$ cat config.mk
export PLATFORM = ihp-sg13g2
export DESIGN_NAME = iter_mdu
export DESIGN_NICKNAME = d
export VERILOG_FILES = /design/src/rtl/iter_mdu.sv
export SDC_FILE = /design/constraint.sdc
export NUM_CORES = 1
export LEC_CHECK = 0
export BUFFER_PORTS_ARGS = -buffer_cell sg13g2_buf_2
export CAP_MARGIN = 20
export CORE_ASPECT_RATIO = 1.1
export CORE_MARGIN = 18
export CORE_UTILIZATION = 52
export CTS_BUF_LIST = sg13g2_buf_8
export DETAILED_ROUTE_END_ITERATION = 10
export GPL_ROUTABILITY_DRIVEN = 0
export PLACE_DENSITY = 0.68
export SLEW_MARGIN = 40
export SYNTH_ARGS = -nofsm -noshare
export SYNTH_HDL_FRONTEND = slang
export SYNTH_SLANG_ARGS = --single-unit
export TNS_END_PERCENT = 30
$ cat constraint.sdc
create_clock -name clk -period 4.3 [get_ports clk]
set_input_delay 0.43 -clock clk [delete_from_list [all_inputs] [get_ports clk]]
set_output_delay 0.43 -clock clk [all_outputs]
set_load 0.05 [all_outputs]
$ cat src/rtl/iter_mdu.sv
// Iterative multiply/divide unit with HI/LO registers: radix-2 shift-add multiply,
// restoring divide, multiply-accumulate, and HI/LO move/read access.
`timescale 1ns/1ps
module iter_mdu #(
   parameter int WIDTH = 32,
   parameter int CNT_W = 6
) (
   input  logic             clk,
   input  logic             reset,
   input  logic             req,
   input  logic [3:0]       op,
   input  logic [WIDTH-1:0] rs_data,
   input  logic [WIDTH-1:0] rt_data,
   output logic             busy,
   output logic             done,
   output logic [WIDTH-1:0] mdu_out,
   output logic             rd_sel
);

   localparam logic [3:0] OP_MULT  = 4'd1;
   localparam logic [3:0] OP_MULTU = 4'd2;
   localparam logic [3:0] OP_DIV   = 4'd3;
   localparam logic [3:0] OP_DIVU  = 4'd4;
   localparam logic [3:0] OP_MFHI  = 4'd5;
   localparam logic [3:0] OP_MFLO  = 4'd6;
   localparam logic [3:0] OP_MTHI  = 4'd7;
   localparam logic [3:0] OP_MTLO  = 4'd8;
   localparam logic [3:0] OP_MADD  = 4'd9;
   localparam logic [3:0] OP_MADDU = 4'd10;
   localparam logic [3:0] OP_MSUB  = 4'd11;
   localparam logic [3:0] OP_MSUBU = 4'd12;

   localparam logic [CNT_W-1:0] LAST_STEP = CNT_W'(WIDTH - 1);

   typedef enum logic [1:0] {S_IDLE, S_RUN, S_FINISH} state_t;

   function automatic logic [WIDTH-1:0] cond_neg_w(input logic [WIDTH-1:0] v, input logic n);
      return n ? (~v + 1'b1) : v;
   endfunction

   function automatic logic [2*WIDTH-1:0] cond_neg_2w(input logic [2*WIDTH-1:0] v, input logic n);
      return n ? (~v + 1'b1) : v;
   endfunction

   state_t             state, state_nx;
   logic [CNT_W-1:0]   cnt;
   logic [2*WIDTH:0]   eng, eng_step;
   logic [WIDTH-1:0]   opnd, hi, lo;
   logic               is_div, acc_add, acc_sub, neg_res, neg_rem, div_zero;

   logic               is_start, dec_div, dec_signed, dec_add, dec_sub, accept;
   logic               sign_a, sign_b;
   logic [WIDTH-1:0]   mag_a, mag_b;
   logic [WIDTH:0]     shift_rem, diff, sum_hi;
   logic [2*WIDTH-1:0] prod_s, acc_res, result;
   logic [WIDTH-1:0]   quot_s, rem_s;

   always_comb begin
      is_start   = 1'b0;
      dec_div    = 1'b0;
      dec_signed = 1'b0;
      dec_add    = 1'b0;
      dec_sub    = 1'b0;
      case (op)
         OP_MULT:  begin is_start = 1'b1; dec_signed = 1'b1; end
         OP_MULTU: begin is_start = 1'b1; end
         OP_DIV:   begin is_start = 1'b1; dec_div = 1'b1; dec_signed = 1'b1; end
         OP_DIVU:  begin is_start = 1'b1; dec_div = 1'b1; end
         OP_MADD:  begin is_start = 1'b1; dec_signed = 1'b1; dec_add = 1'b1; end
         OP_MADDU: begin is_start = 1'b1; dec_add = 1'b1; end
         OP_MSUB:  begin is_start = 1'b1; dec_signed = 1'b1; dec_sub = 1'b1; end
         OP_MSUBU: begin is_start = 1'b1; dec_sub = 1'b1; end
         default:  ;
      endcase
   end

   assign sign_a = dec_signed & rs_data[WIDTH-1];
   assign sign_b = dec_signed & rt_data[WIDTH-1];
   assign mag_a  = cond_neg_w(rs_data, sign_a);
   assign mag_b  = cond_neg_w(rt_data, sign_b);

   always_comb begin
      state_nx = state;
      accept   = 1'b0;
      case (state)
         S_IDLE: begin
            if (is_start && !req) begin
               state_nx = S_RUN;
               accept   = 1'b1;
            end
         end
         S_RUN: begin
            if (req)                    state_nx = S_IDLE;
            else if (cnt == LAST_STEP)  state_nx = S_FINISH;
         end
         S_FINISH: state_nx = S_IDLE;
         default:  state_nx = S_IDLE;
      endcase
   end

   // Engine layout: eng = {upper W+1 bits, lower W bits}. Multiply keeps the partial
   // product on top and shifts the multiplier out the bottom; divide keeps the
   // partial remainder on top and shifts quotient bits in at the bottom.
   always_comb begin
      shift_rem = {eng[2*WIDTH-1:WIDTH], eng[WIDTH-1]};
      diff      = shift_rem - {1'b0, opnd};
      sum_hi    = eng[2*WIDTH:WIDTH] + (eng[0] ? {1'b0, opnd} : '0);
      if (is_div)
         eng_step = diff[WIDTH] ? {shift_rem, eng[WIDTH-2:0], 1'b0}
                                : {diff, eng[WIDTH-2:0], 1'b1};
      else
         eng_step = {1'b0, sum_hi, eng[WIDTH-1:1]};
   end

   always_comb begin
      prod_s = cond_neg_2w(eng[2*WIDTH-1:0], neg_res);
      if (acc_add)      acc_res = {hi, lo} + prod_s;
      else if (acc_sub) acc_res = {hi, lo} - prod_s;
      else              acc_res = prod_s;
      quot_s = cond_neg_w(eng[WIDTH-1:0], neg_res);
      rem_s  = cond_neg_w(eng[2*WIDTH-1:WIDTH], neg_rem);
      result = is_div ? {rem_s, quot_s} : acc_res;
   end

   always_ff @(posedge clk or negedge reset) begin
      if (!reset) begin
         state <= S_IDLE;
         cnt   <= '0;
      end else begin
         state <= state_nx;
         cnt   <= (state == S_RUN && !req) ? cnt + 1'b1 : '0;
      end
   end

   always_ff @(posedge clk or negedge reset) begin
      if (!reset) begin
         eng      <= '0;
         opnd     <= '0;
         is_div   <= 1'b0;
         acc_add  <= 1'b0;
         acc_sub  <= 1'b0;
         neg_res  <= 1'b0;
         neg_rem  <= 1'b0;
         div_zero <= 1'b0;
      end else if (accept) begin
         opnd     <= dec_div ? mag_b : mag_a;
         eng      <= {{(WIDTH+1){1'b0}}, (dec_div ? mag_a : mag_b)};
         is_div   <= dec_div;
         acc_add  <= dec_add;
         acc_sub  <= dec_sub;
         neg_res  <= sign_a ^ sign_b;
         neg_rem  <= sign_a;
         div_zero <= dec_div && (rt_data == '0);
      end else if (state == S_RUN && !req) begin
         eng <= eng_step;
      end
   end

   // A divide by zero still runs the full sequence but leaves HI/LO untouched.
   always_ff @(posedge clk or negedge reset) begin
      if (!reset) begin
         hi <= '0;
         lo <= '0;
      end else if (state == S_IDLE && !req) begin
         if (op == OP_MTHI) hi <= rs_data;
         if (op == OP_MTLO) lo <= rs_data;
      end else if (state == S_FINISH && !req && !(is_div && div_zero)) begin
         hi <= result[2*WIDTH-1:WIDTH];
         lo <= result[WIDTH-1:0];
      end
   end

   assign busy    = is_start | (state != S_IDLE);
   assign done    = (state == S_FINISH) && !req;
   assign rd_sel  = (op == OP_MFHI) || (op == OP_MFLO);
   assign mdu_out = (op == OP_MFHI) ? hi : (op == OP_MFLO) ? lo : '0;

endmodule

$ cat ihp-sg13g2_excerpts/config.mk
# Excerpt of ihp-sg13g2/config.mk
# A value set with ?= is a default, which the design's own settings replace.
export DONT_USE_CELLS += \
sg13g2_lgcp_1 \
sg13g2_sighold \
sg13g2_slgcp_1 \
sg13g2_dfrbp_2
export CORE_MARGIN ?= 17.5
export PLACE_DENSITY ?= 0.65
export MIN_ROUTING_LAYER    ?= Metal2
export MAX_ROUTING_LAYER    ?= Metal5
$ cat ihp-sg13g2_excerpts/tech.lef
# Excerpt of ihp-sg13g2/lef/sg13g2_tech.lef
LAYER Metal1
  TYPE ROUTING ;
  DIRECTION HORIZONTAL ;
  PITCH 0.42 ;
  WIDTH 0.16 ;
END Metal1
LAYER Metal2
  TYPE ROUTING ;
  DIRECTION VERTICAL ;
  PITCH 0.48 ;
  WIDTH 0.20 ;
END Metal2
LAYER Metal3
  TYPE ROUTING ;
  DIRECTION HORIZONTAL ;
  PITCH 0.42 ;
  WIDTH 0.20 ;
END Metal3
LAYER Metal4
  TYPE ROUTING ;
  DIRECTION VERTICAL ;
  PITCH 0.48 ;
  WIDTH 0.20 ;
END Metal4
LAYER Metal5
  TYPE ROUTING ;
  DIRECTION HORIZONTAL ;
  PITCH 0.42 ;
  WIDTH 0.20 ;
END Metal5
# Excerpt of ihp-sg13g2/lef/sg13g2_stdcell.lef
SITE CoreSite
  CLASS CORE ;
  SIZE 0.48 BY 3.78 ;
END CoreSite
$ cat ihp-sg13g2_excerpts/setRC.tcl
# Excerpt of ihp-sg13g2/setRC.tcl
# Resistance in kohm and capacitance in pF, per um of wire. Final timing uses extracted values instead.
set_layer_rc -layer Metal2 -resistance 2.53519E-03 -capacitance 1.69121E-04
set_layer_rc -layer Metal3 -resistance 1.54329E-03 -capacitance 1.82832E-04
set_layer_rc -layer Metal4 -resistance 6.31424E-04 -capacitance 1.66454E-04
set_layer_rc -layer Metal5 -resistance 6.84051E-04 -capacitance 8.57431E-05
set_wire_rc -signal -resistance 2.07259E-03 -capacitance 1.73072E-04
set_wire_rc -clock -resistance 2.48603E-03 -capacitance 1.44812E-04
$ cat ihp-sg13g2_excerpts/cells.lib
/* Excerpt of the cell library that the flow read, with its values unchanged. It holds, for a
   selection of cell families, the type with the most total area after synthesis of the first run.
   Some cells of the worst setup path after synthesis of the first run are included. Delay tables
   are given for some arcs of that path. Where several tables fit an arc's edges, the slowest sets
   its delay; tables that set no delay on this path are left out. The other tables are samples, cut
   to their first index points. Everything else is left out. */
/* ihp-sg13g2/lib/sg13g2_stdcell_typ_1p20V_25C.lib */
library (sg13g2_stdcell_typ_1p20V_25C) {
  delay_model : table_lookup;
  capacitive_load_unit (1,pf);
  leakage_power_unit : "1pW";
  time_unit : "1ns";
  voltage_unit : "1V";
  input_threshold_pct_fall : 50;
  input_threshold_pct_rise : 50;
  nom_temperature : 25;
  nom_voltage : 1.2;
  output_threshold_pct_fall : 50;
  output_threshold_pct_rise : 50;
  slew_lower_threshold_pct_fall : 20;
  slew_lower_threshold_pct_rise : 20;
  slew_upper_threshold_pct_fall : 80;
  slew_upper_threshold_pct_rise : 80;
  operating_conditions (sg13g2_stdcell_typ_1p20V_25C) {
    process : 1;
    temperature : 25;
    voltage : 1.2;
  }
  power_lut_template (POWER_7x7ds1) {
    variable_1 : input_transition_time;
    variable_2 : total_output_net_capacitance;
  }
  lu_table_template (TIMING_DELAY_7x7ds1) {
    variable_1 : input_net_transition;
    variable_2 : total_output_net_capacitance;
  }
  power_lut_template (passive_POWER_7x1ds1) {
    variable_1 : input_transition_time;
  }
  cell (sg13g2_dfrbpq_1) {
    area : 48.9888;
    cell_leakage_power : 510.516;
    pin (Q) {
      direction : "output";
      function : "IQ";
      timing () {
        related_pin : "CLK";
        timing_sense : non_unate;
        timing_type : rising_edge;
        cell_fall (TIMING_DELAY_7x7ds1) {
          index_1 ("0.0186, 0.0966, 0.174, 0.3294, 0.6408, 1.263, 2.5074");
          index_2 ("0.001, 0.0234, 0.039, 0.0648, 0.108, 0.18, 0.3");
          values ( \
            "0.154285, 0.209118, 0.243731, 0.300859, 0.396453, 0.555453, 0.820278", \
            "0.191894, 0.246853, 0.281603, 0.338701, 0.434144, 0.593605, 0.857955", \
            "0.217177, 0.272107, 0.306819, 0.363899, 0.459339, 0.618299, 0.883161", \
            "0.253708, 0.308658, 0.343414, 0.400468, 0.495945, 0.654813, 0.919667", \
            "0.304544, 0.359502, 0.394272, 0.451322, 0.546755, 0.705678, 0.97054", \
            "0.373717, 0.428682, 0.463415, 0.520528, 0.615938, 0.774976, 1.03977", \
            "0.460282, 0.51517, 0.549932, 0.607023, 0.702482, 0.861511, 1.12629" \
          );
        }
      }
    }
    pin (CLK) {
      direction : "input";
      capacitance : 0.00276968;
      internal_power () {
        rise_power (passive_POWER_7x1ds1) {
          index_1 ("0.0186, 0.0966");
          values ( \
            "0.0110468, 0.0106605" \
          );
        }
      }
    }
    pin (D) {
      direction : "input";
      capacitance : 0.00141962;
    }
    pin (RESET_B) {
      direction : "input";
      capacitance : 0.00508666;
    }
    ff (IQ,IQN) {
      clear : "RESET_B'";
      clocked_on : "CLK";
      next_state : "D";
    }
  }
  cell (sg13g2_nor4_1) {
    area : 10.8864;
    pin (Y) {
      direction : "output";
      function : "!(A+B+C+D)";
      timing () {
        related_pin : "B";
        timing_sense : negative_unate;
        timing_type : combinational;
        cell_fall (TIMING_DELAY_7x7ds1) {
          index_1 ("0.0186, 0.0966, 0.174, 0.3294, 0.6408, 1.263, 2.5074");
          index_2 ("0.001, 0.0234, 0.039, 0.0648, 0.108, 0.18, 0.3");
          values ( \
            "0.0302122, 0.0833234, 0.118514, 0.176243, 0.272725, 0.432548, 0.698879", \
            "0.0628627, 0.130771, 0.167919, 0.226354, 0.322585, 0.482513, 0.748978", \
            "0.0823981, 0.167724, 0.210465, 0.273354, 0.371582, 0.531697, 0.7979", \
            "0.109183, 0.224214, 0.277916, 0.353331, 0.462399, 0.628216, 0.895255", \
            "0.144827, 0.306696, 0.37989, 0.47775, 0.613433, 0.804694, 1.08854", \
            "0.188167, 0.421961, 0.525226, 0.660719, 0.843342, 1.08657, 1.42466", \
            "0.234983, 0.566922, 0.719439, 0.916814, 1.1703, 1.50681, 1.94678" \
          );
        }
      }
    }
    pin (A) {
      direction : "input";
      capacitance : 0.00298675;
    }
    pin (B) {
      direction : "input";
      capacitance : 0.003003;
    }
    pin (C) {
      direction : "input";
      capacitance : 0.00297233;
    }
    pin (D) {
      direction : "input";
      capacitance : 0.00283259;
    }
  }
  cell (sg13g2_o21ai_1) {
    area : 9.072;
    cell_leakage_power : 126.64;
    pin (Y) {
      direction : "output";
      function : "!((A1+A2)*B1)";
      timing () {
        related_pin : "B1";
        timing_sense : negative_unate;
        timing_type : combinational;
        when : "(!A1 * A2)";
        cell_fall (TIMING_DELAY_7x7ds1) {
          index_1 ("0.0186, 0.0966, 0.174, 0.3294, 0.6408, 1.263, 2.5074");
          index_2 ("0.001, 0.0234, 0.039, 0.0648, 0.108, 0.18, 0.3");
          values ( \
            "0.0305325, 0.125421, 0.189685, 0.295857, 0.473533, 0.769475, 1.2627", \
            "0.0513187, 0.164905, 0.230136, 0.336448, 0.514298, 0.81075, 1.30396", \
            "0.0623565, 0.198658, 0.268314, 0.376429, 0.554242, 0.850408, 1.34397", \
            "0.0764785, 0.250706, 0.332275, 0.450627, 0.633447, 0.929889, 1.42266", \
            "0.0946925, 0.325776, 0.429484, 0.57201, 0.778373, 1.08925, 1.58432", \
            "0.116567, 0.429012, 0.565673, 0.750947, 1.00547, 1.36629, 1.89842", \
            "0.139551, 0.558188, 0.747135, 0.995308, 1.33004, 1.78661, 2.42144" \
          );
        }
      }
    }
    pin (A1) {
      direction : "input";
      capacitance : 0.00337155;
    }
    pin (A2) {
      direction : "input";
      capacitance : 0.0033406;
    }
    pin (B1) {
      direction : "input";
      capacitance : 0.00320963;
    }
  }
  cell (sg13g2_xnor2_1) {
    area : 14.5152;
    cell_leakage_power : 194.767;
    pin (Y) {
      direction : "output";
      function : "!(A^B)";
      internal_power () {
        related_pin : "B";
        rise_power (POWER_7x7ds1) {
          index_1 ("0.0186, 0.0966, 0.174");
          index_2 ("0.001, 0.0234, 0.039");
          values ( \
            "0.00795466, 0.0079216, 0.00774113", \
            "0.00761747, 0.00777512, 0.00773681", \
            "0.00762305, 0.00778906, 0.00773407" \
          );
        }
      }
    }
    pin (A) {
      direction : "input";
      capacitance : 0.00562179;
    }
    pin (B) {
      direction : "input";
      capacitance : 0.00508831;
    }
  }
}
Word level (Yosys, flattened, before mapping)
Cells that the tools add are included.
Storage, ports and cells
  output and inout bits: 35
  word-level logic and storage cells: 108
  input port bits: 71
  register bits after elaboration: 175
Operators by class
  add/subtract/negate cells: 10
  bitwise operators: 9
  equality and inequality tests: 19
  muxes and demuxes: 35
  reduce and logical (&&, ||, !) cells: 23
Operators with widths (count)
  $mux 32: 15
  $mux 65: 4
  $mux 64: 4
  $add 32x1->32 const B: 4
  $not 32->32: 4
  $add 64x1->64 const B: 1
  $add 64x64->64: 1
  $not 64->64: 1
  $sub 64x64->64: 1
  $add 33x32->33: 1
  $sub 33x32->33: 1
  $logic_not 32->1: 1
  $eq 4x4->1 const B: 5
  $eq 4x3->1 const B: 4
  $eq 4x2->1 const B: 2
  $reduce_or 8->1: 1
  $logic_and 1x1->1: 7
  $mux 1: 7
  $add 6x1->6 const B: 1
  $eq 6x5->1 const B: 1
  $mux 2: 3
  $mux 6: 1
  $reduce_and 2->1: 3
  $reduce_bool 2->1: 3
  other kinds (15): 20

Depth between registers and ports, before layout
Gate-level depths: netlist of the first run.
  depth after elaboration: 9
  mapped depth: 32
  gate-level depth less buffers: 22

Least setup slack after synthesis of the first run
OpenSTA, ideal clock, no wires.
  path type: reg-to-reg
  start: register eng[12]
  end: register hi[29]
  cell stages (with the launch flop): 33
  setup time: 117 ps
  period minus slack after synthesis: 3618 ps
  setup slack: 682 ps
  buffers on the path: 10
  data required time: 4183 ps
  arrival: 3501 ps
  cell sequence: dfrbpq_1 -> buf_8 -> nor4_2 -> buf_4 -> nand4_1 -> buf_4 -> or4_1 -> buf_2 -> buf_8 -> o21ai_1 -> buf_1 -> nand3_1 -> a22oi_1 -> nand4_1 -> a21oi_1 -> o21ai_1 -> buf_2 -> a21oi_2 -> a221oi_1 -> buf_2 -> or4_1 -> a22oi_1 -> buf_4 -> nor4_1 -> or4_1 -> a22oi_1 -> buf_2 -> a21oi_1 -> nor2_2 -> xnor2_1 -> a221oi_1 -> o21ai_1 -> and2_1
On the way
  longest elaborated chain between the ends: 9
  elaborated cells between the ends (all ways): 10
  classes of those cells: 3 x add/sub; 6 x mux; 1 x bitwise
RTL lines
  from (decl): line 47  | logic [2*WIDTH:0] eng, eng_step;
  from (signal assigned): line 147  | eng <= {{(WIDTH+1){1'b0}}, (dec_div ? mag_a : mag_b)};
  from (signal assigned): line 155  | eng <= eng_step;
  $not 64->64: line 42  | return n ? (~v + 1'b1) : v;
  $add 64x1->64: line 42
  $mux 64 (*): line 42
  $sub 64x64->64: line 118  | else if (acc_sub) acc_res = {hi, lo} - prod_s;
  $mux 64: line 118
  $mux 64 (*): line 117  | if (acc_add) acc_res = {hi, lo} + prod_s;
  $mux 64 (*): line 122  | result = is_div ? {rem_s, quot_s} : acc_res;
  $mux 32 (*): line 167  | end else if (state == S_FINISH && !req && !(is_div && div_zero)) begin
  $mux 32 (*): line 164  | end else if (state == S_IDLE && !req) begin
  to (signal assigned): line 165  | if (op == OP_MTHI) hi <= rs_data;
  to (signal assigned): line 168  | hi <= result[2*WIDTH-1:WIDTH];
  to (decl): line 48  | logic [WIDTH-1:0] opnd, hi, lo;
Every way passes the cells marked *; elsewhere a longest branch is shown, timed or not. The select of a mux whose other input is x is not followed.
A chain may end at the register's enable or synchronous reset.

Worst setup path after layout of the first run
  start: register eng[23]
  end: register hi[30]
Same word-level chain as after synthesis.

The excerpt's cells in the synthesized netlist of the first run
Cells by type
  dfrbpq_1: count 175, total area 8573.0 µm²
  xnor2_1: count 369, total area 5356.1 µm²
  o21ai_1: count 476, total area 4318.3 µm²
  nor4_1: count 37, total area 402.8 µm²
  other types (32): count 3213, total area 29304.9 µm²
  all cells: count 4270, total area 47955.1 µm²

Worst setup path after synthesis of the first run, arc by arc
OpenSTA, ideal clock, no wires.
Start of the path
  path type: reg-to-reg
  clock arrival at the launching flip-flop: 0.0000 ns
Arcs
  dfrbpq_1: arc CLK -> Q, edge in and out rise -> fall, input transition 0.0000 ns, load 0.0084 pF, arc delay 0.1635 ns
  buf_8: arc A -> X, edge in and out fall -> fall, input transition 0.0358 ns, load 0.0346 pF, arc delay 0.0831 ns
  nor4_2: arc A -> Y, edge in and out fall -> rise, input transition 0.0290 ns, load 0.0039 pF, arc delay 0.1318 ns
  buf_4: arc A -> X, edge in and out rise -> rise, input transition 0.0959 ns, load 0.0264 pF, arc delay 0.1332 ns
  nand4_1: arc D -> Y, edge in and out rise -> fall, input transition 0.0459 ns, load 0.0036 pF, arc delay 0.1123 ns
  buf_4: arc A -> X, edge in and out fall -> fall, input transition 0.0896 ns, load 0.0133 pF, arc delay 0.1052 ns
  or4_1: arc B -> X, edge in and out fall -> fall, input transition 0.0277 ns, load 0.0026 pF, arc delay 0.1905 ns
  buf_2: arc A -> X, edge in and out fall -> fall, input transition 0.0408 ns, load 0.0116 pF, arc delay 0.0856 ns
  buf_8: arc A -> X, edge in and out fall -> fall, input transition 0.0317 ns, load 0.0324 pF, arc delay 0.0804 ns
  o21ai_1: arc A1 -> Y, edge in and out fall -> rise, input transition 0.0281 ns, load 0.0023 pF, arc delay 0.0794 ns
  buf_1: arc A -> X, edge in and out rise -> rise, input transition 0.0620 ns, load 0.0147 pF, arc delay 0.1086 ns
  nand3_1: arc C -> Y, edge in and out rise -> fall, input transition 0.0701 ns, load 0.0062 pF, arc delay 0.1062 ns
  [9 not listed]
  a22oi_1: arc A2 -> Y, edge in and out fall -> rise, input transition 0.0502 ns, load 0.0039 pF, arc delay 0.0904 ns
  buf_4: arc A -> X, edge in and out rise -> rise, input transition 0.0749 ns, load 0.0189 pF, arc delay 0.1158 ns
  nor4_1: arc B -> Y, edge in and out rise -> fall, input transition 0.0383 ns, load 0.0025 pF, arc delay 0.0422 ns
  or4_1: arc B -> X, edge in and out fall -> fall, input transition 0.0356 ns, load 0.0080 pF, arc delay 0.2142 ns
  a22oi_1: arc B1 -> Y, edge in and out fall -> rise, input transition 0.0579 ns, load 0.0027 pF, arc delay 0.0825 ns
  buf_2: arc A -> X, edge in and out rise -> rise, input transition 0.0682 ns, load 0.0123 pF, arc delay 0.0973 ns
  a21oi_1: arc A2 -> Y, edge in and out rise -> fall, input transition 0.0387 ns, load 0.0058 pF, arc delay 0.0721 ns
  nor2_2: arc A -> Y, edge in and out fall -> rise, input transition 0.0588 ns, load 0.0184 pF, arc delay 0.1064 ns
  xnor2_1: arc A -> Y, edge in and out rise -> fall, input transition 0.0952 ns, load 0.0029 pF, arc delay 0.0856 ns
  a221oi_1: arc B1 -> Y, edge in and out fall -> rise, input transition 0.0445 ns, load 0.0033 pF, arc delay 0.1250 ns
  o21ai_1: arc B1 -> Y, edge in and out rise -> fall, input transition 0.1117 ns, load 0.0025 pF, arc delay 0.0613 ns
  and2_1: arc B -> X, edge in and out fall -> fall, input transition 0.0443 ns, load 0.0014 pF, arc delay 0.0744 ns
At the end point
  arrival: 3.5008 ns
  data required time: 4.1832 ns
  setup slack: 0.6824 ns

==> results by group, run 1 <==
Timing
  – RSZ-0062 raised after global routing: true
  – Slew margin rel.: 65.8%
  – Clock period minus worst slack: 4120 ps
  – Tcrit/Tclk final: 95.8%
  – Fmax: 243 MHz
  – Clk_skew: 12.1 ps
  – Count of final setup violators: 0
  – Measured slew at the worst slew-check pin: 858 ps
  – Slew Limit Fails: 0
  – Pins over their fanout limit: 1
  – Final Hold Fails: 0

Floorplanning
  – I/O pin cnt: 106
  – Die H: 355 um
  – Die Area: 0.115 mm2
  – Initial Util: 52.3%
  – Die extent in x: 326 um
  – FP Rows: 84
  – Tap cells: 0
  – Placeable core area: 0.0918 mm2

Routing
  – DR pass1 iterations: 5
  – Top Metal Used: Metal5
  – WL/cell: 29.5 um
  – Post-route DRC violation count: 0
  – Metal4 wire length: 9160 um
  – DR vias: 29900
  – DR WL Metal3: 60200 um
  – Post-DRT Antenna Nets: 0
  – DR vias/cell: 6.82
  – Number of DRC markers in iteration 0: 2352
  – Final wirelength: 129000 um
  – Wire length on Metal2: 59300 um

Flow run
  – Max-cap violations: 0

Cells and area
  – Non-Filler Instances: 4379
  – Area Growth Syn to Fin: 2.25%
  – Diode count: 0
  – Commonest non-fill, non-tap cells in the layout: o21ai_1 (476), buf_1 (476), nor2_1 (475)
  – Layout fillers: 5745
  – Final core utilization: 53.4%
  – Layout cell share with drive strength beyond 1: 5.32%
  – Nets: 4437

Global routing
  – Vias in the first global route: 27700
  – First-pass GRT wire length: 192000 um
  – Initial antenna violation count: 0
  – Grt ovf: 0
  – Pin count of the biggest net entering global routing: 17
  – Gr usage total: 14.2%

CTS
  – Clk pin slew, worst setup/hold paths: 30 ps
  – Clock Latency Late Sink: 340 ps
  – H-tree levels: 5
  – Clk Tree Root Cell: buf_8
  – Hold-fix buffers, CTS: 0
  – Clock sink total: 175
  – TritonCTS clock tree: built
  – CTS Buf Count: 49
  – Clock buffer depth: 3

Run status
  – Violated checks: max-fanout violations
  – Status: finished, violations left

Yosys
  – Mean Syn Cell Area: 11.2 um2
  – Synth area leader: dfrbpq_1
  – Yosys warns: 1
  – Syn nets: 4341
  – Synth Register Bits: 175
  – Synth Flop Type: dfrbpq_1
  – Netlist cell types: 36
  – Cell Area, Synth: 0.0480 mm2
  – Register area share after synthesis: 17.9%
  – Synth top area cells: dfrbpq_1 (18%), xnor2_1 (11%), o21ai_1 (9.0%)
  – Post-synthesis cell count: 4270
  – Top-area cell type share of the netlist area: 17.9%

Power and ir drop
  – Sw Share: 47.0%
  – Sequential power share: 26.5%
  – Max VDD drop: 0.00745 V
  – Sw Pwr: 6.02 mW
  – Pwr dens: 261 mW/mm2
  – Clock group share of total power: 11.1%
  – Static leakage: 2810 nW
  – Gate power share: 62.4%
  – Internal: 6.77 mW

Setup path
  – Critical Path AT: 4340 ps
  – Worst setup EP type: flip-flop
  – Worst-path fanout max: 8
  – CP required: 4520 ps
  – WS Path Type: flip-flop to flip-flop
  – CP startpoint kind: flip-flop

Placed design
  – Placed Cells: 4248
  – Input/output buffers: 105
  – Post-DP HPWL: 106000 um

Worst hold path
  – Worst min-delay path class: input port to flip-flop
## cell families (layout without fill, tap and decap cells)
kind of cell              after synthesis  count (layout)  synth area share (%)
xor gates and xnor gates              458             458                  13.9
buffers and inverters                 775             884                  12.7
muxes                                  54              54                  2.04
and+or+nand+nor                      1598            1598                  28.3
DFF                                   175             175                  17.9
AOI/OAI and AO/OA                    1210            1210                  25.2
## state kept, by name, indices dropped and copies added, names as in the netlist
signal    flops
neg_res       1
hi           32
state         2
opnd         32
cnt           6
acc_add       1
lo           32
div_zero      1
acc_sub       1
neg_rem       1
eng          65
is_div        1
## worst max-delay path, stage by stage, from the launching register on
cell      delay (ps)
dfrbpq_1         210
or3_1            230
or4_1            240
or4_1            280
buf_4            130
buf_1             80
o21ai_1          160
xnor2_1          220
nor2_1            70
a221oi_1         170
o21ai_1          120
a221oi_1         290
a221oi_1         140
a21oi_2          200
and3_1           230
nor4_2            70
o21ai_1          170
a22oi_1          150
o21ai_1          150
a21oi_2          100
o21ai_1          170
xnor2_1          140
nand3_1          130
a21oi_2          100
o21ai_1           60
## power groups by stage
stage	clock (mW)	sequential (mW)	combinational, mW
global route	1.49	3.45	8.72
global placement	0	3.39	7.54
CTS	1.41	3.37	7.66
floorplan	0	2.94	6.69
detailed placement	0	3.39	7.62
finish	1.42	3.39	7.98
## cell type report
cell class / instances / area, um2 / share of cell area (%)
multi-input cells: 3320 / 33400 / 68.0
flip-flops and latches: 175 / 8570 / 17.5
repair buffers: 617 / 4770 / 9.73
clock buffers: 49 / 1160 / 2.36
inverters: 203 / 1100 / 2.25
clock inverters: 15 / 81.6 / 0.166
## metal layers
layer | global-route usage [%] | vias up
Metal2 | 33.4 | 13800
Metal1 | - | 14700
Metal5 | 0.0501 | -
Metal4 | 0.250 | 41
Metal3 | 23.8 | 1329
## per-stage QoR
step                      area (um2)  setup WS [ps]  hold slack (ps)  power, mW  setup TNS (ps)
after floorplan                48000            682              261       9.63               0
after detailed placement       47200          -86.4              274       11.0            -199
after global placement         47200          -23.2              270       10.9           -42.0
after global routing           49000          -46.3              200       13.7            -219
final                          49000            182              253       12.8               0
after CTS                      48400           17.0              208       12.4               0
## cells in the mapped netlist, types with 20 or more instances
| cell type | n |
|---|---|
| a21o_1 | 77 |
| a21oi_1 | 383 |
| a221oi_1 | 86 |
| a22oi_1 | 179 |
| and2_1 | 70 |
| buf_1 | 430 |
| buf_2 | 70 |
| buf_4 | 50 |
| buf_8 | 22 |
| dfrbpq_1 | 175 |
| inv_1 | 203 |
| mux2_1 | 54 |
| nand2_1 | 440 |
| nand2b_1 | 74 |
| nand3_1 | 114 |
| nand4_1 | 51 |
| nor2_1 | 476 |
| nor2b_1 | 49 |
| nor3_1 | 132 |
| nor4_1 | 37 |
| o21ai_1 | 476 |
| or2_1 | 42 |
| or3_1 | 27 |
| or4_1 | 20 |
| xnor2_1 | 369 |
| xor2_1 | 89 |
## final timing paths
kind	from	to	slack (ps)	depth (start not counted)
min	req	state[1]	250	2
min in group asynchronous	reset	eng[64]	340	1
max in group asynchronous	reset	eng[4]	2860	5
min reg2reg	neg_rem	neg_rem	280	2
max reg2reg	eng[23]	hi[30]	180	24
max	eng[23]	hi[30]	180	24
## what timing repair did
item / in CTS / in global routing
gates resized for setup: 0 / 23
pin swaps: 1 / 45
setup endpoints to repair: 4 / 55
setup buffers: 1 / 66
Power figures use the tool's default switching activity.
==> inputs of run 2 (changes only) <==
--- a/config.mk
+++ b/config.mk
@@ -9,10 +9,9 @@
 export CAP_MARGIN = 20
 export CORE_ASPECT_RATIO = 1.1
-export CORE_MARGIN = 18
-export CORE_UTILIZATION = 52
+export CORE_UTILIZATION = 62
 export CTS_BUF_LIST = sg13g2_buf_8
 export DETAILED_ROUTE_END_ITERATION = 10
 export GPL_ROUTABILITY_DRIVEN = 0
-export PLACE_DENSITY = 0.68
+export PLACE_DENSITY = 0.8
 export SLEW_MARGIN = 40
 export SYNTH_ARGS = -nofsm -noshare
==> constraint.sdc (replaced) <==
create_clock -name clk -period 4.3 [get_ports clk]
set_input_delay 0.215 -clock clk [delete_from_list [all_inputs] [get_ports clk]]
set_output_delay 0.215 -clock clk [all_outputs]
set_load 0.05 [all_outputs]
==> run 2 against run 1 <==
Against the previous run: the flow still finishes with violations (max-fanout violations); critical path type unchanged; global-route usage increased by 1.8 points; sequential cell count unchanged; largest power group unchanged; non-clock buffer count increased by 22; maximum frequency decreased by 0.91%; worst setup slack got worse by 38 ps; hold slack got worse by 210 ps; power increased by 0.46%; final cell count increased by 0.50%; first-iteration DRC count increased by 25%; via count increased by 2.4%.
==> results by group, run 2 (same netlist as run 1, synthesis figures left out) <==
Cells and area
  – Max reg flops: 65 (unchanged)
  – Nets: 4459 (+0.50%)
  – Non-Filler Instances: 4401 (+0.50%)
  – Seq. cell area: 0.00857 mm2 (unchanged)
  – Area Growth Syn to Fin: 2.58%
  – Commonest non-fill, non-tap cells in the layout: buf_1 (492), nor2_1 (476), o21ai_1 (476)
  – Layout fillers: 4277 (-26%)
  – Final core utilization: 64.8% (+11 points)
  – Most common cell after layout, fill and taps aside: buf_1
  – Biggest register: eng
  – Area of the multi-input gates: 0.0333 mm2 (about the same)
  – Layout cell share with drive strength beyond 1: 5.39% (+0.064 points)
  – Final instance area: 0.0492 mm2 (+0.33%)
  – Diode count: 0 (unchanged)

Setup path
  – Worst path slowest cell: or4_1
  – Reg2reg start: eng[11]
  – CP startpoint kind: flip-flop
  – R2R Setup Slk: 140 ps (-40 ps)
  – Critical Path AT: 4330 ps (about the same)
  – Worst setup EP type: flip-flop
  – Reg2reg end: hi[28]
  – CP max stage delay: 270 ps (-20 ps)
  – WS Path Type: flip-flop to flip-flop
  – CP required: 4480 ps (-40 ps)
  – Worst-path fanout max: 6 (-2)
  – R2R cell count: 28 (+17%)

Placed design
  – Input/output buffers: 105 (unchanged)
  – Post-DP HPWL: 101000 um (-4.6%)
  – Post-DP Area: 0.0473 mm2 (+0.25%)
  – Worst slack at placement: -113 ps (-26.7 ps)
  – Placed Cells: 4259 (+0.26%)

CTS
  – Clk pin slew, worst setup/hold paths: 30 ps (about the same)
  – CTS Buf Count: 49 (unchanged)
  – Clk Tree Root Cell: buf_8
  – Clock sink total: 175 (unchanged)
  – Hold-fix buffers, CTS: 0 (unchanged)
  – Clock buffer depth: 3 (unchanged)
  – TritonCTS clock tree: built
  – H-tree levels: 5 (unchanged)
  – Clock Latency Late Sink: 330 ps (about the same)

Run status
  – Violated checks: max-fanout violations
  – Status: finished, violations left

Routing
  – Number of DRC markers in iteration 0: 2950 (+25%)
  – Post-DRT Antenna Nets: 0 (unchanged)
  – Post-route DRC violation count: 0 (unchanged)
  – DR vias/cell: 6.95 (+1.8%)
  – DR pass1 iterations: 6 (+1)
  – DR vias: 30600 (+2.4%)
  – Final wirelength: 125000 um (-3.5%)
  – WL/cell: 28.3 um (-4.0%)

Global routing
  – Vias in the first global route: 27400 (-0.98%)
  – Initial antenna violation count: 0 (unchanged)
  – Pin count of the biggest net entering global routing: 17 (unchanged)
  – Grt ovf: 0 (unchanged)
  – First-pass GRT wire length: 186000 um (-3.2%)
  – Gr usage total: 16.0% (+1.8 points)

Worst hold path
  – Worst hold path startpoint: req
  – Worst min-delay path class: input port to flip-flop
  – WHS Endpoint: state[1]
  – Hold path depth: 2 (unchanged)

Timing
  – Clock period minus worst slack: 4160 ps (+37.7 ps)
  – Final Hold Fails: 0 (unchanged)
  – Slew margin rel.: 70.6% (+4.8 points)
  – Sum of negative setup slack: 0 ps (unchanged)
  – Pins over their fanout limit: 1 (unchanged)
  – Tcrit/Tclk final: 96.6% (+0.88 points)
  – Post-layout worst setup margin: 145 ps (-37.7 ps)
  – Slew Limit Fails: 0 (unchanged)
  – Measured slew at the worst slew-check pin: 737 ps (-121 ps)
  – Fmax: 241 MHz (-0.91%)
  – Clk_skew: 16.7 ps (+4.63 ps)
  – Count of final setup violators: 0 (unchanged)

Floorplanning
  – FP Rows: 76 (-9.5%)
  – Initial Util: 63.1% (+11 points)
  – Placeable core area: 0.0760 mm2 (-17%)
  – Tap cells: 0 (unchanged)
  – Die H: 327 um (-7.8%)
  – Die extent in x: 300 um (-7.8%)
  – I/O pin cnt: 106 (unchanged)
  – Die Area: 0.0981 mm2 (-15%)

Power and ir drop
  – Sequential power share: 26.4% (about the same)
  – Static leakage: 1870 nW (-33%)
  – Clock group share of total power: 10.9% (-0.2 points)
  – Gate power share: 62.7% (+0.3 points)
  – Internal: 6.81 mW (+0.53%)
  – Sw Share: 47.0% (about the same)
  – Max VDD drop: 0.00595 V (-20%)
  – Sw Pwr: 6.04 mW (+0.39%)
  – Pwr dens: 261 mW/mm2 (+0.13%)

Flow run
  – Max-cap violations: 0 (unchanged)
run 2: cell count changes in the layout (fill, tap and decap cells not counted), moves of 2 or more:
cell and delta:
buf_1 +16, buf_2 +7, buf_4 -3, nor4_1 +3, nor4_2 -3, and2_1 -2
and2_2 +2, buf_8 +2
run 2: power groups by stage:
stage	logic [mW]	clock network [mW]	registers, mW
2_1_floorplan	6.69	0	2.94
3_3_place_gp	7.49	0	3.38
3_5_place_dp	7.61	0	3.39
4_1_cts	7.67	1.38	3.37
5_1_grt	8.76	1.45	3.44
6_report	8.06	1.40	3.39
run 2: how the worst max path moves through the flow:
stage	from	to	slack, ps	cells after the start
floorplan	eng[12]	hi[29]	680	32
global placement	eng[11]	hi[28]	10	24
detailed placement	eng[11]	hi[29]	-110	23
CTS	eng[11]	hi[29]	30	24
global route	eng[0]	hi[21]	-90	27
finish	eng[11]	hi[28]	140	28
run 2: routing by layer:
| layer | part of all wire, % | routed length [um] | track usage (%) |
|---|---|---|---|
| Metal2 | 44 | 55200 | 38.1 |
| Metal3 | 44 | 54900 | 25.2 |
| Metal4 | 11 | 14100 | 1.79 |
| Metal5 | 0.26 | 329 | 0.0317 |
run 2: per-stage QoR:
stage	total power [mW]	hold slack [ps]
after global routing	13.7	6.57
after CTS	12.4	13.1
after detailed placement	11.0	286
after global placement	10.9	279
final	12.9	46.0
after floorplan	9.63	261
run 2: what timing repair did:
| item | in CTS | in global routing |
|---|---|---|
| setup buffers | 6 | 72 |
| setup endpoints to repair | 9 | 56 |
| endpoints found under the hold margin | 0 | 0 |
| gates cloned | 0 | 0 |
| pin swaps | 5 | 65 |
| resized for setup | 0 | 23 |
run 2: cell type report:
| class | instances | share of cell area [%] |
|---|---|---|
| clock inverters | 15 | 0.166 |
| multi-input cells | 3320 | 67.7 |
| clock buffers | 49 | 2.35 |
| inverters | 203 | 2.25 |
| repair buffers | 639 | 10.1 |
| flip-flops and latches | 175 | 17.4 |
run 2: critical path, delay by kind of cell, from the launching register on:
family / cells / cell delay, ps
simple gates: 10 / 1690
buf+inv: 6 / 750
xor+xnor: 1 / 110
compound gates: 11 / 1260
flops: 1 / 230
==> inputs of run 3 (changes only) <==
- ABC_AREA: not set -> 1
- SKIP_CTS_REPAIR_TIMING: not set -> 1
==> run 3 against run 2 <==
Against the previous run: the flow finishes with violations (max-fanout violations, negative setup slack); die area down 16%; sequential share of layout area increased by 1.8 points; count of clock-buffer cells in the layout is the same; maximum frequency is 22% lower; via count fell by 4.8%; sequential cell count is the same; final cell count shrank 4.7%; first-iteration DRC count is 15% higher; critical path depth grew 30; non-clock buffer count up 94; hold slack gained 110 ps; highest routed layer unchanged.
==> results by group, run 3 <==
Run status
  – Status: finished, violations left
  – Violated checks: max-fanout violations, negative setup slack

Placed design
  – Worst slack at placement: -307 ps (-194 ps)
  – Input/output buffers: 105 (unchanged)
  – Placed Cells: 3862 (-9.3%)
  – Post-DP Area: 0.0404 mm2 (-15%)
  – Post-DP HPWL: 96100 um (-4.9%)

Global routing
  – Vias in the first global route: 24600 (-10%)
  – Gr usage total: 18.1% (+2.2 points)
  – First-pass GRT wire length: 174000 um (-6.7%)
  – Initial antenna violation count: 0 (unchanged)
  – Grt ovf: 0 (unchanged)
  – Pin count of the biggest net entering global routing: 17 (unchanged)

Setup path
  – Worst-path fanout max: 3 (-3)
  – Stages on worst setup path: 58 (+110%)
  – CP most frequent cell: buf_1
  – WS Path Type: flip-flop to flip-flop
  – CP startpoint kind: flip-flop
  – Top cell family by delay on the critical path: buffers and inverters
  – Critical Path AT: 5520 ps (+1190 ps)
  – CP max stage delay: 220 ps (-50 ps)
  – WP buf/inv: 48 (+42)
  – Worst setup EP type: flip-flop
  – Worst path slowest cell: xnor2_1
  – R2R cell count: 58 (+110%)
  – CP required: 4480 ps (about the same)

Yosys
  – Register area share after synthesis: 21.9% (+4.0 points)
  – Post-synthesis cell count: 3644 (-15%)
  – Mean Syn Cell Area: 10.8 um2 (-4.2%)
  – Synth Flop Type: dfrbpq_1
  – Netlist cell types: 36 (unchanged)
  – Yosys warns: 1 (unchanged)
  – Top-area cell type share of the netlist area: 21.9% (+4.0 points)
  – Cell Area, Synth: 0.0392 mm2 (-18%)
  – Syn nets: 3715 (-14%)
  – Synth top cells by count: nand2_1 (597), inv_1 (416), a21oi_1 (409)
  – Synth Register Bits: 175 (unchanged)
  – Synth top area cells: dfrbpq_1 (22%), nand2_1 (11%), a21oi_1 (9.5%)
  – Top-count cell post-synth: nand2_1
  – Synth area leader: dfrbpq_1

Flow run
  – Max-cap violations: 0 (unchanged)

Floorplanning
  – I/O pin cnt: 106 (unchanged)
  – Initial Util: 62.9% (-0.26 points)
  – FP Rows: 69 (-9.2%)
  – Tap cells: 0 (unchanged)
  – Placeable core area: 0.0623 mm2 (-18%)
  – Die H: 299 um (-8.6%)
  – Die Area: 0.0821 mm2 (-16%)
  – Die extent in x: 275 um (-8.5%)

CTS
  – H-tree levels: 5 (unchanged)
  – TritonCTS clock tree: built
  – Clock sink total: 175 (unchanged)
  – Clock Latency Late Sink: 320 ps (about the same)
  – CTS Buf Count: 49 (unchanged)
  – Clock buffer depth: 3 (unchanged)
  – Clk Tree Root Cell: buf_8
  – Clk pin slew, worst setup/hold paths: 30 ps (about the same)

Timing
  – Slew Limit Fails: 0 (unchanged)
  – Tcrit/Tclk final: 124% (+28 points)
  – Clock period minus worst slack: 5340 ps (+1180 ps)
  – Fmax: 187 MHz (-22%)
  – Final Hold Fails: 0 (unchanged)
  – Measured slew at the worst slew-check pin: 762 ps (+25.5 ps)
  – RSZ-0062 raised after global routing: true
  – Pins over their fanout limit: 1 (unchanged)
  – Post-layout worst setup margin: -1040 ps (-1180 ps)
  – Clk_skew: 12.6 ps (-4.07 ps)
  – Slew margin rel.: 69.6% (-1.0 points)
  – Count of final setup violators: 26 (+26)

Cells and area
  – Commonest non-fill, non-tap cells in the layout: buf_1 (552), nand2_1 (505), inv_1 (419)
  – Non-Filler Instances: 4195 (-4.7%)
  – Area Growth Syn to Fin: 14.1%
  – Layout cell share with drive strength beyond 1: 14.7% (+9.3 points)
  – Max reg flops: 65 (unchanged)
  – Nets: 4253 (-4.6%)
  – Layout fillers: 3118 (-27%)
  – Diode count: 0 (unchanged)
  – Final core utilization: 71.7% (+7.0 points)
  – Biggest register: eng
  – Most common cell after layout, fill and taps aside: buf_1
  – Final instance area: 0.0447 mm2 (-9.1%)

Routing
  – DR vias/cell: 6.94 (about the same)
  – Post-route DRC violation count: 0 (unchanged)
  – DR vias: 29100 (-4.8%)
  – WL/cell: 30.1 um (+6.4%)
  – Final wirelength: 126000 um (+1.4%)
  – Number of DRC markers in iteration 0: 3387 (+15%)
  – Post-DRT Antenna Nets: 0 (unchanged)
  – DR pass1 iterations: 5 (-1)

Worst hold path
  – Hold path depth: 3 (+1)
  – Worst min-delay path class: input port to flip-flop
run 3: cell count changes after synthesis, moves of 52 or more:
cell	change
buf_2	-59
nand2_2	+98
o21ai_1	-136
nor3_1	-62
inv_1	+213
nand3_1	+115
nand2_1	+157
buf_1	-238
xnor2_1	-197
a22oi_1	-68
xor2_1	-62
mux2_1	-53
and2_1	-52
nor2_1	-85
run 3: cell families after synthesis:
family / Yosys count / share of synthesized area [%]
xor+xnor: 199 / 7.37
compound gates: 969 / 24.2
simple gates: 1586 / 33.3
mux: 1 / 0.0463
flops: 175 / 21.9
buf+inv: 714 / 13.3
run 3: path summary, 6_finish.rpt:
| kind | from | slack, ps | end |
|---|---|---|---|
| setup / recovery | eng[0] | -1040 | lo[4] |
| hold / removal | rs_data[2] | 160 | lo[2] |
| setup reg to reg | eng[0] | -1040 | lo[4] |
| hold reg to reg | cnt[0] | 270 | cnt[0] |
| max in group asynchronous | reset | 3050 | hi[29] |
| min in group asynchronous | reset | 170 | eng[7] |
run 3: layer usage:
metal   vias up  wire [um]  GRT usage, %  part of all wire, %
Metal1    13200          -             -                    -
Metal2    13000      51100          42.8                   40
Metal3     2813      49900          27.0                   40
Metal4      166      23900          4.82                   19
Metal5        -       1340        0.0333                  1.1
run 3: tightest hold or removal path, stage by stage:
cell,delay (ps)
buf_2,90
a21oi_1,70
a22oi_1,60
run 3: layout make-up:
class / count / area, um2 / share of cell area, %
clock buffers: 49 / 1160 / 2.58
clock inverters: 15 / 81.6 / 0.183
inverters: 468 / 2710 / 6.06
multi-input cells: 2755 / 26200 / 58.5
flip-flops and latches: 175 / 8580 / 19.2
repair buffers: 733 / 6050 / 13.5
run 3: stage by stage:
step	TNS (ps)	hold WS (ps)
floorplan	0	246
global placement	-196	256
detailed placement	-1890	269
CTS	-3530	118
global route	-21250	134
finish	-4940	156
Power of run 3 is left out: the tool's default activity adds up to more than one toggle a clock period on the data nets, which glitch-free logic cannot reach.
